### config.mk
export PLATFORM = ihp-sg13g2
export DESIGN_NAME = w_ptr_full_ctrl
export DESIGN_NICKNAME = d
export VERILOG_FILES = /design/src/rtl/async_fifo_pkg.sv /design/src/rtl/gray2bin_conv.sv /design/src/rtl/w_ptr_full_ctrl.sv
export SDC_FILE = /design/constraint.sdc
export NUM_CORES = 1
export LEC_CHECK = 0
export BUFFER_PORTS_ARGS = -buffer_cell sg13g2_buf_2
export CORE_MARGIN = 20
export CORE_UTILIZATION = 45
export DETAILED_ROUTE_END_ITERATION = 8
export PLACE_DENSITY = 0.66
export SYNTH_ARGS = -nofsm -noshare
export SYNTH_HDL_FRONTEND = slang
export SYNTH_SLANG_ARGS = --single-unit
export TNS_END_PERCENT = 1
### constraint.sdc
create_clock -name w_clk -period 2.4 [get_ports w_clk]
set_clock_uncertainty 0.05 [all_clocks]
set_input_delay 0.24 -clock w_clk [delete_from_list [all_inputs] [get_ports w_clk]]
set_output_delay 0.24 -clock w_clk [all_outputs]
set_load 0.02 [all_outputs]
### src/rtl/async_fifo_pkg.sv
// Shared async FIFO pointer helpers.
// Gray/binary conversion and the full-compare used by both domains.
package async_fifo_pkg;

  localparam int PMAX = 32;

  typedef logic [PMAX-1:0] ptr_max_t;

  function automatic ptr_max_t bin2gray(
    input ptr_max_t b
  );
    return b ^ (b >> 1);
  endfunction

  function automatic ptr_max_t gray2bin(
    input ptr_max_t g
  );
    ptr_max_t b;
    b = '0;
    for (int i = PMAX - 1; i >= 0; i--) begin
      b[i] = g[i] ^ ((i == PMAX - 1) ? 1'b0 : b[i+1]);
    end
    return b;
  endfunction

  // Full when the two top Gray bits are inverted and the rest match.
  function automatic logic full_cmp(
    input ptr_max_t g,
    input ptr_max_t r,
    input int       pw
  );
    ptr_max_t m;
    m = ptr_max_t'(3) << (pw - 2);
    return g == (r ^ m);
  endfunction

endpackage

### src/rtl/gray2bin_conv.sv
// Combinational Gray to binary converter.
// Each binary bit is the XOR of all Gray bits at or above it.
module gray2bin_conv #(
  parameter int W = 5
) (
  input  logic [W-1:0] i_gray,
  output logic [W-1:0] o_bin
);

  for (genvar i = 0; i < W; i++) begin : g_bit
    assign o_bin[i] = ^i_gray[W-1:i];
  end

endmodule

### src/rtl/w_ptr_full_ctrl.sv
// Write-side pointer, full, level, almost-full and overflow logic.
// Binary address for RAM, Gray pointer for the synchroniser.
module w_ptr_full_ctrl
  import async_fifo_pkg::*;
#(
  parameter int ADDR_WIDTH = 4,
  parameter bit REG_FULL   = 1'b1
) (
  input  logic                  w_clk,
  input  logic                  w_rst_n,
  input  logic                  w_inc,
  input  logic [ADDR_WIDTH:0]   w_q2_r_ptr,
  input  logic [ADDR_WIDTH:0]   w_afull_thresh,
  input  logic                  w_err_clr,
  output logic                  w_full,
  output logic                  w_afull,
  output logic [ADDR_WIDTH-1:0] w_addr,
  output logic [ADDR_WIDTH:0]   w_ptr,
  output logic [ADDR_WIDTH:0]   w_level,
  output logic                  w_overflow
);

  localparam int PW = ADDR_WIDTH + 1;

  typedef logic [PW-1:0] ptr_t;

  if (ADDR_WIDTH < 2) begin : g_chk
    $error("w_ptr_full_ctrl: ADDR_WIDTH must be >= 2");
  end

  ptr_t r_bin;
  ptr_t r_ptr;
  ptr_t r_level;
  logic r_afull;
  logic r_ovf;

  ptr_t w_bin_next;
  ptr_t w_gray_next;
  ptr_t w_rbin;
  ptr_t w_level_next;
  logic w_push;
  logic w_full_int;

  assign w_push      = w_inc & ~w_full_int;
  assign w_bin_next  = r_bin + ptr_t'(w_push);
  assign w_gray_next =
    ptr_t'(bin2gray(ptr_max_t'(w_bin_next)));

  gray2bin_conv #(
    .W (PW)
  ) u_g2b (
    .i_gray (w_q2_r_ptr),
    .o_bin  (w_rbin)
  );

  assign w_level_next = w_bin_next - w_rbin;

  always_ff @(posedge w_clk or negedge w_rst_n) begin
    if (!w_rst_n) begin
      r_bin   <= '0;
      r_ptr   <= '0;
      r_level <= '0;
      r_afull <= 1'b0;
      r_ovf   <= 1'b0;
    end else begin
      r_bin   <= w_bin_next;
      r_ptr   <= w_gray_next;
      r_level <= w_level_next;
      r_afull <= (w_level_next >= w_afull_thresh);
      r_ovf   <= (w_inc & w_full_int)
               | (r_ovf & ~w_err_clr);
    end
  end

  if (REG_FULL) begin : g_reg_full
    logic r_full;
    always_ff @(posedge w_clk or negedge w_rst_n) begin
      if (!w_rst_n) begin
        r_full <= 1'b0;
      end else begin
        r_full <= full_cmp(ptr_max_t'(w_gray_next),
                           ptr_max_t'(w_q2_r_ptr), PW);
      end
    end
    assign w_full_int = r_full;
  end else begin : g_comb_full
    assign w_full_int = full_cmp(ptr_max_t'(r_ptr),
                                 ptr_max_t'(w_q2_r_ptr), PW);
  end

  assign w_full     = w_full_int;
  assign w_afull    = r_afull;
  assign w_addr     = r_bin[ADDR_WIDTH-1:0];
  assign w_ptr      = r_ptr;
  assign w_level    = r_level;
  assign w_overflow = r_ovf;

endmodule

==> impl_metrics.toml, run 1 <==
[sta]
fin_crit_ns = 1.96
drv_slew = 0
fmax_mhz = 511
period_share_pct = 81.6
worst_slew_pin_slew_ns = 0.310
report.final.setup_viol = 0
slew-limit-headroom_pct = 87.6
rsz0062_at_grt = "no"
whs_ns = 0.225
fin_setup_tns_ns = 0
finalHoldViolCount = 0
drv_fanout = 0

[power_and_ir_drop]
switchingPower_mw = 0.576
p_int_mw = 1.03
swShare_pct = 35.9
power_density_nw_per_um2 = 612
clkPwrFrac_pct = 9.3
power_frac_seq_pct = 40.7
p_leak_nw = 149
p_comb_share_pct = 50.0
ir_worst_vdd_uv = 3080

[routing]
drcViolationCount = 0
wl_metal3_mm = 1.93
first_pass_iters = 4
num_vias = 1123
drt-total-wl_mm = 4.31
ant_nets = 0
wire_per_inst_um = 23.1
viasPerCell = 6.01
wl_metal4_um = 74
route.layer.metal2.wl_mm = 2.30
drt_iter0_markers = 48

[hold_path]
hold_class = "input pin to flop"
whs_path_depth = 4

[synth]
ys_seq_area_share_pct = 36.7
synth_cells = 148
synth_ff_type = "dfrbpq_1"
syn-num-nets = 162
syn_area_um2 = 2270
synth_warnings = 1
synth_seq_cells = 17
synth.distinct_cells = 28
syn_avg_cell_area_um2 = 15.3

[worst_setup_path]
cp_max_fo = 8
end_kind = "flop"
worst_setup_path_start_kind = "flop"
rr_worst_depth = 11
crit_chain = "buf_1 > and2_1 > and3_1 > xnor2_1 > inv_1 > nand2_1 > a21oi_1 > nor4_2 > xnor2_1 > a22oi_1 > a21oi_1"
crit_path_max_incr_delay_ns = 0.28
arrival_ns = 1.97
setup.worst_path.class = "flop to flop"
cpMaxStageDelayCell = "dfrbpq_1"
critPathRequiredTime_ns = 2.41

[clocking]
cts_root_buf = "buf_4"
cts_sinks = 17
cts_buffers = 5
cts_buffer_depth = 2
cts_resized = 0
cts_tree = "done"
clk_pin_slew_worst_paths_ns = 0.04
h-tree-depth = 2
clk_latency_ns = 0.19
postCtsSetupRepairBufs = 0
hold_buffers = 0

[die]
num_rows = 18
start_util_pct = 47.2
ios = 31
design.core.area_um2 = 4800
dieArea_um2 = 12300
fp.dieW_um = 111
die_h_um = 111
nWellTaps = 0

[global_route]
antenna_found_initial = 0
first_global_vias = 1084
grt_max_degree = 9
grt-ovfl-total = 0
track_usage_pct = 4.95
grt_pass1_wl_mm = 6.79

[placement]
place_hpwl_mm = 3.46
port_buffers = 30
place_congestion = 0.510

[final_layout]
synthToLayoutAreaGrowth_pct = 15.4
post_route_cells_drive_above_1_share_pct = 20.3
diodes = 0
final_common_cell = "buf_2"
layout_common_cells = "buf_2, xnor2_1, dfrbpq_1"
final_nets = 200

[flow_run]
maxCapViolCount = 0

[status]
outcome = "finished, final reports clean"
stage by stage:
step / util [%] / total power, mW / cells / worst slack (ns) / instance area, um2
finish: 54.5 / 1.60 / 187 / 0.443 / 2620
global route: 54.5 / 1.71 / 187 / 0.284 / 2620
CTS: 54.5 / 1.61 / 187 / 0.468 / 2620
detailed placement: 52.7 / 1.46 / 179 / 0.306 / 2530
global placement: 52.7 / 1.45 / 179 / 0.420 / 2530
floorplan: - / 1.23 / 148 / 0.600 / 2270
critical path, delay by kind of cell (launching register included):
kind,cells,cell delay [ns]
AND/OR/NAND/NOR,4,0.59
XOR/XNOR,2,0.35
buffers and inverters,2,0.32
flip-flops,1,0.28
AO/OA/AOI/OAI,3,0.24
synthesized netlist by cell type (4+ instances only):
library cell	count	area share, %
a21o_1	5	2.8
a21oi_1	10	4.0
a22oi_1	4	1.9
and3_1	5	2.8
buf_1	6	1.9
dfrbpq_1	17	37
inv_1	10	2.4
nand2_1	10	3.2
nor2_1	7	2.2
nor3_1	8	3.2
o21ai_1	6	2.4
xnor2_1	28	18
xor2_1	4	2.6
power by group through the flow:
stage | Clock (mW) | Combinational [mW] | Sequential, mW
2_1_floorplan | 0 | 0.512 | 0.720
3_3_place_gp | 0 | 0.790 | 0.656
3_5_place_dp | 0 | 0.802 | 0.657
4_1_cts | 0.152 | 0.807 | 0.654
5_1_grt | 0.163 | 0.879 | 0.665
6_report | 0.149 | 0.801 | 0.653
final timing paths:
path / start / end / slack (ns)
setup reg to reg: r_bin[0]$_DFF_PN0_ / w_afull$_DFF_PN0_ / 0.44
min in group asynchronous: w_rst_n / w_ptr[3]$_DFF_PN0_ / 0.23
hold reg to reg: w_overflow$_DFF_PN0_ / w_overflow$_DFF_PN0_ / 0.27
setup / recovery: r_bin[0]$_DFF_PN0_ / w_afull$_DFF_PN0_ / 0.44
max in group asynchronous: w_rst_n / w_overflow$_DFF_PN0_ / 1.61
hold / removal: w_err_clr / w_overflow$_DFF_PN0_ / 0.22
routing by layer:
metal / vias up / track usage (%) / part of all wire (%)
Metal5: - / 0 / 0
Metal4: 0 / 0 / 1.7
Metal3: 17 / 7.71 / 45
Metal2: 507 / 12.7 / 53
Metal1: 599 / - / -
registers in the layout, indices dropped and copies added, names as in the netlist:
signal      count
r_bin           5
w_level         5
w_overflow      1
w_afull         1
w_full          1
w_ptr           4
logic make-up after synthesis:
kind of cell	Yosys count	share of synthesized area [%]
XOR/XNOR	32	20.5
buffers and inverters	18	5.76
multiplexers	4	3.36
flip-flops	17	36.7
AO/OA/AOI/OAI	27	12.4
AND/OR/NAND/NOR	50	21.3
area by class of cell:
class / count / area, um2
clock inverters: 3 / 16.3
inverters: 10 / 54.4
fillers: 277 / 2180
multi-input cells: 113 / 1300
clock buffers: 5 / 72.6
flip-flops and latches: 17 / 833
repair buffers: 39 / 337
Note: power is estimated with default switching activity, not from simulation.
==> run 2: changes to the inputs <==
--- a/config.mk
+++ b/config.mk
@@ -9,7 +9,7 @@
 export CORE_MARGIN = 20
 export CORE_UTILIZATION = 45
 export DETAILED_ROUTE_END_ITERATION = 8
-export PLACE_DENSITY = 0.66
+export PLACE_DENSITY = 0.69
 export SYNTH_ARGS = -nofsm -noshare
 export SYNTH_HDL_FRONTEND = slang
 export SYNTH_SLANG_ARGS = --single-unit
==> constraint.sdc (replaced) <==
create_clock -name w_clk -period 1.7 [get_ports w_clk]
set_clock_uncertainty 0.05 [all_clocks]
set_input_delay 0.17 -clock w_clk [delete_from_list [all_inputs] [get_ports w_clk]]
set_output_delay 0.17 -clock w_clk [all_outputs]
set_load 0.02 [all_outputs]
==> impl_metrics.toml, run 2 (same netlist as run 1, synthesis figures left out) <==
[global_route]
first_global_vias = 1182
grt_pass1_wl_mm = 7.22
grt-ovfl-total = 0
grt_max_degree = 9
antenna_found_initial = 0
track_usage_pct = 5.17

[die]
nWellTaps = 0
ios = 31
dieArea_um2 = 12300
fp.dieW_um = 111
design.core.area_um2 = 4800
die_h_um = 111
num_rows = 18
start_util_pct = 47.2

[power_and_ir_drop]
power_density_nw_per_um2 = 858
clkPwrFrac_pct = 8.5
ir_worst_vdd_uv = 4680
p_leak_nw = 139
switchingPower_mw = 0.868
p_comb_share_pct = 52.3
power_frac_seq_pct = 39.2
design_power_total_mw = 2.38
p_int_mw = 1.52
swShare_pct = 36.4

[worst_setup_path]
worst_setup_path_start_kind = "flop"
arrival_ns = 1.66
crit_chain = "and2_1 > a21oi_1 > nor4_1 > a221oi_1 > buf_2 > and4_1 > nor4_2 > xnor2_1 > buf_1 > nor2_2 > a21oi_2"
crit_path_max_incr_delay_ns = 0.22
setup.worst_path.class = "flop to flop"
crit_buf_inv = 2
cp_top_family = "simple AND/OR/NAND/NOR gates"
cpMaxStageDelayCell = "dfrbpq_2"
end_kind = "flop"
critPathRequiredTime_ns = 1.71
cp_max_fo = 6

[final_layout]
nFillCells = 280
layout_common_cells = "buf_2, xnor2_1, buf_1"
diodes = 0
stdcell_count = 203
synthToLayoutAreaGrowth_pct = 22.5
final_nets = 216
post_route_cells_drive_above_1_share_pct = 24.1
final_cell_area_um2 = 2780
layout.area.seq_um2 = 838
final_common_cell = "buf_2"
multi_input_area_um2 = 1340

[clocking]
hold_buffers = 0
cts_buffers = 5
cts_sinks = 17
clk_pin_slew_worst_paths_ns = 0.04
cts_buffer_depth = 2
cts_tree = "done"
h-tree-depth = 2
clk_latency_ns = 0.18
cts_root_buf = "buf_4"

[sta]
drv_fanout = 0
period_share_pct = 97.0
worst_slew_pin_slew_ns = 0.254
fin_setup_tns_ns = 0
report.final.setup_viol = 0
drv_slew = 0
fmax_mhz = 607
rsz0062_at_grt = "yes"
finalHoldViolCount = 0
whs_ns = 0.149
slew-limit-headroom_pct = 89.9
fin_crit_ns = 1.65

[routing]
drt_iter0_markers = 42
viasPerCell = 5.77
drcViolationCount = 0
num_vias = 1171
ant_nets = 0
first_pass_iters = 4
drt-total-wl_mm = 4.52
wire_per_inst_um = 22.3

[status]
outcome = "finished, final reports clean"

[flow_run]
maxCapViolCount = 0

[placement]
place_hpwl_mm = 3.66
placed_cells = 191
port_buffers = 30
placed_area_um2 = 2620
place_congestion = 0.489

[hold_path]
hold_class = "input pin to async pin"
## run 2: cell types whose count changed in the layout (fill, tap and decap cells not counted), moves of 2 or more
cell / before / now
dfrbpq_1: 17 / 14
buf_1: 9 / 23
dfrbpq_2: 0 / 3
a21oi_2: 0 / 2
buf_2: 30 / 32
a21oi_1: 10 / 8
## run 2: worst paths after layout
path	from	endpoint	slack [ns]	cells past startpoint
max	r_bin[1]$_DFF_PN0_	w_afull$_DFF_PN0_	0.05	11
min	w_rst_n	w_afull$_DFF_PN0_	0.15	1
max reg2reg	r_bin[1]$_DFF_PN0_	w_afull$_DFF_PN0_	0.05	11
min reg2reg	w_overflow$_DFF_PN0_	w_overflow$_DFF_PN0_	0.26	2
max in group asynchronous	w_rst_n	r_bin[2]$_DFF_PN0_	1.16	2
min in group w_clk	w_err_clr	w_overflow$_DFF_PN0_	0.16	4
## run 2: metal layers
layer | wire length (um) | global-route usage, %
Metal2 | 2680 | 14.9
Metal4 | 85 | 0
Metal5 | 0 | 0
Metal3 | 1760 | 6.83
## run 2: metrics by stage
stage               worst slack, ns  util, %
floorplan                   0.00212        -
global placement           -0.00934     54.6
detailed placement          -0.0526     54.6
CTS                          0.0137     56.6
global route                -0.0779     57.9
finish                       0.0515     57.9
## run 2: power by group through the flow
stage	clock network [mW]	registers, mW	logic (mW)
6_report	0.202	0.934	1.25
5_1_grt	0.224	0.954	1.38
4_1_cts	0.208	0.932	1.19
2_1_floorplan	0	1.02	0.723
3_3_place_gp	0	0.932	1.15
3_5_place_dp	0	0.937	1.18
## run 2: cell type report
type | instances | share of cell area (%)
Clock buffer | 5 | 2.61
Clock inverter | 3 | 0.588
Inverter | 10 | 1.96
Multi-Input combinational cell | 113 | 48.2
Sequential cell | 17 | 30.2
Timing Repair Buffer | 55 | 16.5
## run 2: repair_timing
item / CTS / global route
setup buffers: 1 / 3
setup endpoints to repair: 1 / 2
pin swaps: 2 / 7
gates resized for setup: 0 / 8
==> run 3: changes to the inputs <==
==> constraint.sdc (replaced) <==
create_clock -name w_clk -period 1.4 [get_ports w_clk]
set_clock_uncertainty 0.05 [all_clocks]
set_input_delay 0.14 -clock w_clk [delete_from_list [all_inputs] [get_ports w_clk]]
set_output_delay 0.14 -clock w_clk [all_outputs]
set_load 0.02 [all_outputs]
==> impl_metrics.toml, run 3 (same netlist as run 1, synthesis figures left out) <==
[status]
outcome = "finished, violations left"
failed_checks = "setup timing"

[worst_setup_path]
arrival_ns = 1.60
crit_buf_inv = 1
cp_max_fo = 5
end_kind = "flop"
crit_chain = "nand3b_1 > xnor2_1 > o21ai_1 > a221oi_1 > buf_2 > a21oi_2 > nor4_2 > xnor2_1 > a22oi_1 > a21oi_1"
critPathLaunch = "r_bin[0]$_DFF_PN0_"
r2r-start = "r_bin[0]$_DFF_PN0_"
worst_setup_path_start_kind = "flop"
setup.worst_path.class = "flop to flop"
crit_top_cell = "xnor2_1"
critPathRequiredTime_ns = 1.41
cp_top_family = "compound AO/OA/AOI/OAI gates"
crit_path_max_incr_delay_ns = 0.22
cpMaxStageDelayCell = "dfrbpq_2"

[global_route]
grt_max_degree = 9
track_usage_pct = 5.50
grt-ovfl-total = 0
antenna_found_initial = 0
first_global_vias = 1242
grt_pass1_wl_mm = 7.61

[final_layout]
synthToLayoutAreaGrowth_pct = 35.2
post-route-util_pct = 63.9
final_nets = 250
final_common_cell = "buf_1"
layout_common_cells = "buf_1, buf_2, xnor2_1"
post_route_cells_drive_above_1_share_pct = 24.5
stdcell_count = 237
final_cell_area_um2 = 3070
diodes = 0

[clocking]
cts_buffer_depth = 2
cts_tree = "done"
clk_pin_slew_worst_paths_ns = 0.04
cts_buffers = 5
clk_latency_ns = 0.18
h-tree-depth = 2
hold_buffers = 0
cts_root_buf = "buf_4"
cts_sinks = 17

[sta]
whs_ns = 0.116
fin_setup_tns_ns = -0.323
slew-limit-headroom_pct = 88.9
setup_ws_ns = -0.191
drv_slew = 0
fin_crit_ns = 1.59
worst_slew_pin_slew_ns = 0.278
fmax_mhz = 628
rsz0062_at_grt = "yes"
report.final.setup_viol = 3
period_share_pct = 114
finalHoldViolCount = 0
drv_fanout = 0

[routing]
num_vias = 1267
drt_iter0_markers = 93
drt-total-wl_mm = 4.83
viasPerCell = 5.35
ant_nets = 0
first_pass_iters = 4
drcViolationCount = 0
wire_per_inst_um = 20.4

[die]
nWellTaps = 0
dieArea_um2 = 12300
fp.dieW_um = 111
ios = 31
start_util_pct = 47.2
num_rows = 18
design.core.area_um2 = 4800
die_h_um = 111

[placement]
place_hpwl_mm = 3.88
place_ws_ns = -0.270
placed_area_um2 = 2850
port_buffers = 30
place_congestion = 0.501
placed_cells = 221

[flow_run]
maxCapViolCount = 0

[power_and_ir_drop]
p_leak_nw = 125
ir_worst_vdd_uv = 7730
power_density_nw_per_um2 = 1010
design_power_total_mw = 3.09

[hold_path]
hold_class = "input pin to async pin"
==> run 3: cell count changes in the layout (fill, tap and decap cells not counted) <==
cell / previous run / this run
buf_1: 23 / 50
buf_2: 32 / 38
a21oi_1: 8 / 7
a21oi_2: 2 / 3
and2_1: 3 / 2
and2_2: 0 / 1
buf_8: 0 / 1
nor2_1: 6 / 7
nor2_2: 1 / 0
nor4_1: 2 / 1
nor4_2: 2 / 3
==> run 3: final timing paths <==
path	slack, ns	endpoint	cells past startpoint
hold / removal	0.12	w_ptr[1]$_DFF_PN0_	1
min in group w_clk	0.12	w_overflow$_DFF_PN0_	4
hold reg to reg	0.26	w_overflow$_DFF_PN0_	2
setup / recovery	-0.19	w_afull$_DFF_PN0_	10
max in group asynchronous	0.89	w_level[0]$_DFF_PN0_	2
setup reg to reg	-0.19	w_afull$_DFF_PN0_	10
==> run 3: worst reg2reg max path, stage delays in order (launching register included) <==
cell	delay, ns
dfrbpq_2	0.22
nand3b_1	0.13
xnor2_1	0.14
o21ai_1	0.08
a221oi_1	0.16
buf_2	0.14
a21oi_2	0.07
nor4_2	0.15
xnor2_1	0.14
a22oi_1	0.10
a21oi_1	0.08
==> run 3: metal layers <==
metal / wire length, um / part of all wire (%) / vias to the layer above / global-route usage, %
Metal3: 1880 / 39 / 28 / 7.04
Metal1: - / - / 695 / -
Metal2: 2820 / 58 / 544 / 16.2
Metal4: 131 / 2.7 / 0 / 0
Metal5: 0 / 0 / - / 0
==> run 3: cell type report <==
| class | count | area, um2 |
|---|---|---|
| Fill cell | 267 | 1730 |
| Inverter | 10 | 54.4 |
| Timing Repair Buffer | 89 | 731 |
| Sequential cell | 17 | 838 |
| Clock inverter | 3 | 16.3 |
| Multi-Input combinational cell | 113 | 1350 |
| Clock buffer | 5 | 72.6 |
==> run 3: power by group <==
group          total (mW)  internal (mW)  switching, mW
combinational        1.71          0.834          0.876
clock               0.253          0.137          0.115
sequential           1.12           1.02         0.0998
total                3.09           2.00           1.09
==> run 3: repair_timing <==
item / in CTS / in global routing
pin swaps: 8 / 7
cloned: 0 / 0
resized for setup: 4 / 9
endpoints found under the setup margin: 3 / 5
setup buffers: 5 / 3
